[config.mk]
export PLATFORM = ihp-sg13g2
export DESIGN_NAME = ex_flag_branch_unit
export DESIGN_NICKNAME = d
export VERILOG_FILES = /design/src/rtl/ex_flag_branch_unit.sv
export SDC_FILE = /design/constraint.sdc
export NUM_CORES = 1
export LEC_CHECK = 0
export BUFFER_PORTS_ARGS = -buffer_cell sg13g2_buf_2
export CAP_MARGIN = 40
export CORE_UTILIZATION = 35
export DETAILED_ROUTE_END_ITERATION = 8
export HOLD_SLACK_MARGIN = 0.08
export SLEW_MARGIN = 0
export SYNTH_ARGS = -nofsm -noshare
export SYNTH_HDL_FRONTEND = slang
export SYNTH_SLANG_ARGS = --single-unit
export TNS_END_PERCENT = 100
[constraint.sdc]
create_clock -name clk -period 1.7 [get_ports clk]
set_input_delay 0.255 -clock clk [delete_from_list [all_inputs] [get_ports clk]]
set_output_delay 0.255 -clock clk [all_outputs]
set_load 0.01 [all_outputs]
[src/rtl/ex_flag_branch_unit.sv]
// ex_flag_branch_unit: commits ALU flags, resolves branches on the committed flags, registers EX/MEM and squashes the wrong-path slot.
module ex_flag_branch_unit #(
  parameter int DW = 16,
  parameter logic [2:0] RST_FLAGS = 3'b000
) (
  input  logic          clk,
  input  logic          rst,
  input  logic          ex_valid,
  input  logic [3:0]    ex_alu_ctrl,
  input  logic [DW-1:0] ex_result,
  input  logic          ex_z,
  input  logic          ex_n,
  input  logic          ex_v,
  input  logic          ex_is_branch,
  input  logic [2:0]    ex_cond,
  input  logic [DW-1:0] ex_target,
  input  logic          stall,
  input  logic          flush,
  output logic          flag_z,
  output logic          flag_n,
  output logic          flag_v,
  output logic          mem_valid,
  output logic [DW-1:0] mem_result,
  output logic          branch_taken,
  output logic [DW-1:0] branch_target
);
  typedef enum logic {NORMAL, SQUASH} state_t;
  state_t state;
  logic live, alu_live, full_op, z_op, cond_ok, take;
  always_comb begin
    live = ex_valid && !flush && !stall && state == NORMAL;
    alu_live = live && !ex_is_branch;
    full_op = ex_alu_ctrl == 4'b0000 || ex_alu_ctrl == 4'b0001;
    z_op = ex_alu_ctrl inside {4'b0100, 4'b1000, 4'b1100, 4'b1110, 4'b1111};
    cond_ok = 1'b0;
    case (ex_cond)
      3'd0: cond_ok = !flag_z;
      3'd1: cond_ok = flag_z;
      3'd2: cond_ok = !flag_z && !flag_n;
      3'd3: cond_ok = flag_n;
      3'd4: cond_ok = flag_z || !flag_n;
      3'd5: cond_ok = flag_z || flag_n;
      3'd6: cond_ok = flag_v;
      default: cond_ok = 1'b1;
    endcase
    take = live && ex_is_branch && cond_ok;
  end
  always_ff @(posedge clk) begin
    if (rst) begin
      {flag_z, flag_n, flag_v} <= RST_FLAGS;
      mem_valid <= 1'b0;
      mem_result <= '0;
      branch_taken <= 1'b0;
      branch_target <= '0;
      state <= NORMAL;
    end else begin
      if (alu_live && full_op) {flag_z, flag_n, flag_v} <= {ex_z, ex_n, ex_v};
      else if (alu_live && z_op) flag_z <= ex_z;
      // flush outranks stall, so a flushed slot never lingers as valid
      mem_valid <= flush ? 1'b0 : stall ? mem_valid : live;
      if (live) mem_result <= ex_result;
      branch_taken <= take;
      if (take) branch_target <= ex_target;
      state <= flush ? NORMAL : stall ? state : take ? SQUASH : NORMAL;
    end
  end
endmodule

After elaboration in Yosys (flattened, before gate mapping)

Index checks and enable logic that the tools add are counted.

Input port bits: 48
Latch bits: 0
ROM bits: 0
Output and inout port bits: 37
Word-level logic and storage cells: 47
Memories kept: 0
Bits in registers: 38
RAM bits: 0

$mul: 0
Equality and inequality tests: 12
Order comparisons: 0
Div/mod/pow operators: 0
Shift operators: 0
Bitwise logic cells: 1
$add $sub $neg: 0
Reductions and logical operators: 22
Multiplexer cells: 4

Operators with widths:

| kind                                                                   | count |
|---|---|
| 4-bit equality test (second input constant)                            | 4 |
| 3-bit equality test (second input constant)                            | 3 |
| 1-bit logical AND                                                      | 9 |
| 1-bit one-hot mux with 7 select lines                                  | 1 |
| 3-bit by 2-bit equality test with 1-bit output (second input constant) | 2 |
| 1-bit logical NOT                                                      | 5 |
| 5-bit nonzero test                                                     | 1 |
| 4-bit by 1-bit equality test with 1-bit output (second input constant) | 1 |
| 4-bit by 3-bit equality test with 1-bit output (second input constant) | 1 |
| 4-bit logical NOT                                                      | 1 |
| 3-bit by 1-bit equality test with 1-bit output (second input constant) | 1 |
| 3-bit logical NOT                                                      | 1 |
| 1-bit logical OR                                                       | 3 |
| 1-bit 2-to-1 mux                                                       | 3 |
| 2-bit nonzero test                                                     | 1 |
| 2-bit OR reduction                                                     | 1 |
| 1-bit NOT                                                              | 1 |

Longest topological paths before layout

Depth after elaboration: 8
Mapped depth: 6
Depth with buffers taken out: 5

Worst setup path before layout

OpenSTA, ideal clock, no wires.

Kind: in2reg
From: input ex_valid
To: register branch_target[6]
Path buffers: 1
Arrival: 1.259 ns
Setup slack: 0.319 ns
Stages on the path: 6
Cells stage by stage: inv_1 nor4_2 nand4_1 nor2_2 buf_8 mux2_1

Longest elaborated chain between the ends: 5

RTL lines:

| element                        | line | RTL |
|---|---|---|
| start: declaration             | 8    | `input logic ex_valid,` |
| 1-bit logical AND (3 in a row) | 31   | `live = ex_valid && !flush && !stall && state == NORMAL;` |
| 1-bit logical AND (2 in a row) | 46   | `take = live && ex_is_branch && cond_ok;` |
| end signal: assignment         | 63   | `if (take) branch_target <= ex_target;` |
| end: declaration               | 25   | `output logic [DW-1:0] branch_target` |

No other way between the ends.
A chain may end at the register's enable or synchronous reset.

Worst setup path in the final report

From: register flag_z
To: register branch_target[13]

Longest elaborated chain between the ends: 4
Elaborated cells between the ends (all ways): 6
Classes of those cells: mux (1); reduce/logical (5)

RTL lines:

| element                                   | line   | RTL |
|---|---|---|
| start: declaration                        | 19     | `output logic flag_z,` |
| start signal: assignment                  | 57     | `if (alu_live && full_op) {flag_z, flag_n, flag_v} <= {ex_z, ex_n, ex_v};` |
| start signal: assignment                  | 58     | `else if (alu_live && z_op) flag_z <= ex_z;` |
| 1-bit logical NOT                         | 37, 39 |  |
| 1-bit logical AND                         | 39     | `3'd2: cond_ok = !flag_z && !flag_n;` |
| 1-bit one-hot mux with 7 select lines (*) | 36     | `case (ex_cond)` |
| 1-bit logical AND (*)                     | 46     |  |

Mark *: on every way between the ends. The rest lies on a longest branch, timed or not.

==> metrics.txt <==
status=completed; Well-Tap Cells=0; Chip Height=131.9 µm; Max VDD drop=3.091 mV; Core Box Area=9117 µm²; WL/cell=21.89 µm; Clock Tree Buf Depth=2; width of the die=131.9 µm; Starting Density=36.04%; setup TNS=0 ns; area occupied by multi-input gates=1301 µm²; Final setup viols=0; final WL=7.072 mm; pwr dens=391.5 nW/µm²; First DRT Iteration DRCs=74; IO buf count=84; vias per cell=4.718; pin slew with the least headroom to its limit=0.3224 ns; largest fanout on the critical path=8; fillers=568; gr ovfl total=0; relative slew slack=87.14%; diode count=0; CTS Root Cell=buf_4; RSZ-0062 raised after global routing=false; post-DP HPWL=5.961 mm; Top FF cell, synth=dfrbpq_1; final count of pins violating max slew=0; clock skew=0.004154 ns; final cell utilization of the core=49.31%; fin area=4496 µm²; total setup buffers inserted after CTS=0; initial antenna violation count=0; Routed Antenna Nets=0; leakage power=305.7 nW; most frequent cells after synthesis=38 x dfrbpq_1, 35 x nand2_1, 34 x nor2b_1; DIE AREA=17400 µm²; pins over their fanout limit=0; Syn Area/Cell=17.86 µm²; Cell variety after synth=23; placer congestion estimate=0.5012; vias in the first global route=1617; dpl cells=312; post-synthesis register bit count=38; Reg clk slew, reported paths=0.04 ns; Synth warnings=1; Area growth syn-to-layout=36.83%; WP data arrival=1.30 ns; Worst setup SP type=flip-flop; top post-synthesis cells by area=dfrbpq_1 57%, mux2_1 9.4%, nor2b_1 9.4%; Hold Buf Count CTS=0; Reg2Reg Depth=6; maximum capacitance violations=0; sequential cell area=1862 µm²; RR Endpoint=branch_target[13]; Reg-to-Reg Start=flag_z; hold_ws=0.1838 ns; share of layout cells above drive strength 1=30.03%; dpl cell area=4355 µm²; post-route insts no fill=323; TritonCTS Buffers=9; clk sink count=38; Critical Path Start=flag_z; drt first pass iters=4; CTS tree=done; post-synthesis sequential area ratio=56.66%; NumNets Final=371; # H-tree levels=3; Vias=1524; Post-route DRC=0; Setup crit end=branch_target[13]; Hold Crit Class=in -> reg; setup slack at placement=0.3754 ns; largest area contributor in the netlist=dfrbpq_1; IO Pins=85; first-pass GRT wire length=10.56 mm; final worst slack=0.5056 ns; Req. time, crit path=1.80 ns; flop-to-flop setup slack=0.51 ns; Fmax=0.8372 GHz; largest net degree at the start of global routing=9; Setup Crit Path Kind=reg -> reg; Period minus WS final=1.194 ns; Pwr Total=1.760 mW; # resized after CTS=0; insertion delay to the later sink of the worst-skew pair=0.22 ns; cell row count=25; crit share post-route=70.26%; most common cell in the netlist=dfrbpq_1; post-synth top area share=56.66%; endpoints failing hold=0; cell area after synthesis=3286 µm²; Post-Syn Instances=184; Worst Setup End Kind=flip-flop; total track usage=5.713%
-- worst max-delay path: stages (launching register included) --
cell	delay [ns]
dfrbpq_1	0.21
nor2_1	0.08
o21ai_1	0.12
nand4_1	0.18
nor2_2	0.12
buf_2	0.17
mux2_1	0.19
-- worst min path at each step --
stage	start	end	slack, ns	cells past startpoint
after floorplan	mem_result[0]	mem_result[0]	0.30	2
after global placement	mem_result[5]	mem_result[5]	0.29	2
after detailed placement	mem_result[12]	mem_result[12]	0.29	2
after CTS	flush	mem_valid	0.17	2
after global routing	flush	mem_valid	0.17	2
final	flush	mem_valid	0.18	2
-- cells in the final DEF, fill, tap and decap left out --
| cell type | n |
|---|---|
| buf_2 | 86 |
| nor2_1 | 1 |
| buf_1 | 15 |
| nand2_1 | 35 |
| dfrbpq_1 | 38 |
| mux2_1 | 17 |
| nor2_2 | 1 |
| nand3_1 | 1 |
| a21oi_1 | 20 |
| tiehi | 38 |
| a22oi_1 | 3 |
| a21o_1 | 1 |
| nor2b_1 | 34 |
| nand2b_1 | 2 |
| and2_1 | 4 |
| o21ai_1 | 2 |
| nor4_2 | 1 |
| or2_1 | 1 |
| inv_1 | 7 |
| nand4_1 | 1 |
| or4_1 | 1 |
| buf_4 | 9 |
| nor4_1 | 1 |
| nor3_1 | 4 |
-- cell families (layout without fill, tap and decap cells) --
logic type	after synthesis	in the layout	share of synthesized area [%]
simple gates	87	87	22.75
compound gates	26	26	7.451
flops	38	38	56.66
other cells	1	38	0.2209
mux	17	17	9.387
buf+inv	15	117	3.534
-- registers in the layout, summed over array words and instances, names as in the netlist --
register,cells
branch_taken,1
branch_target,16
mem_result,16
flag_v,1
mem_valid,1
state,1
flag_z,1
flag_n,1
-- power breakdown --
part / internal (mW) / switching, mW / total [mW]
Combinational: 0.0659 / 0.0632 / 0.129
Sequential: 1.23 / 0.00537 / 1.24
Clock: 0.197 / 0.197 / 0.395
-- routing by layer --
| metal | wire, µm | part of all wire [%] | vias up | track usage, % |
|---|---|---|---|---|
| Metal5 | 18 | 0.25 | - | 0 |
| Metal4 | 55 | 0.78 | 2 | 0 |
| Metal3 | 2922 | 41 | 12 | 8.780 |
| Metal2 | 4075 | 58 | 636 | 14.83 |
| Metal1 | - | - | 874 | - |
-- layout make-up --
| class | instances | share of cell area [%] |
|---|---|---|
| clock buffers | 9 | 2.906 |
| clock inverters | 2 | 0.2421 |
| inverters | 5 | 0.6053 |
| multi-input cells | 130 | 28.93 |
| flip-flops and latches | 38 | 41.40 |
| tie cells | 38 | 6.134 |
| repair buffers | 101 | 19.77 |
No activity file was read; power rests on OpenSTA's default activity.
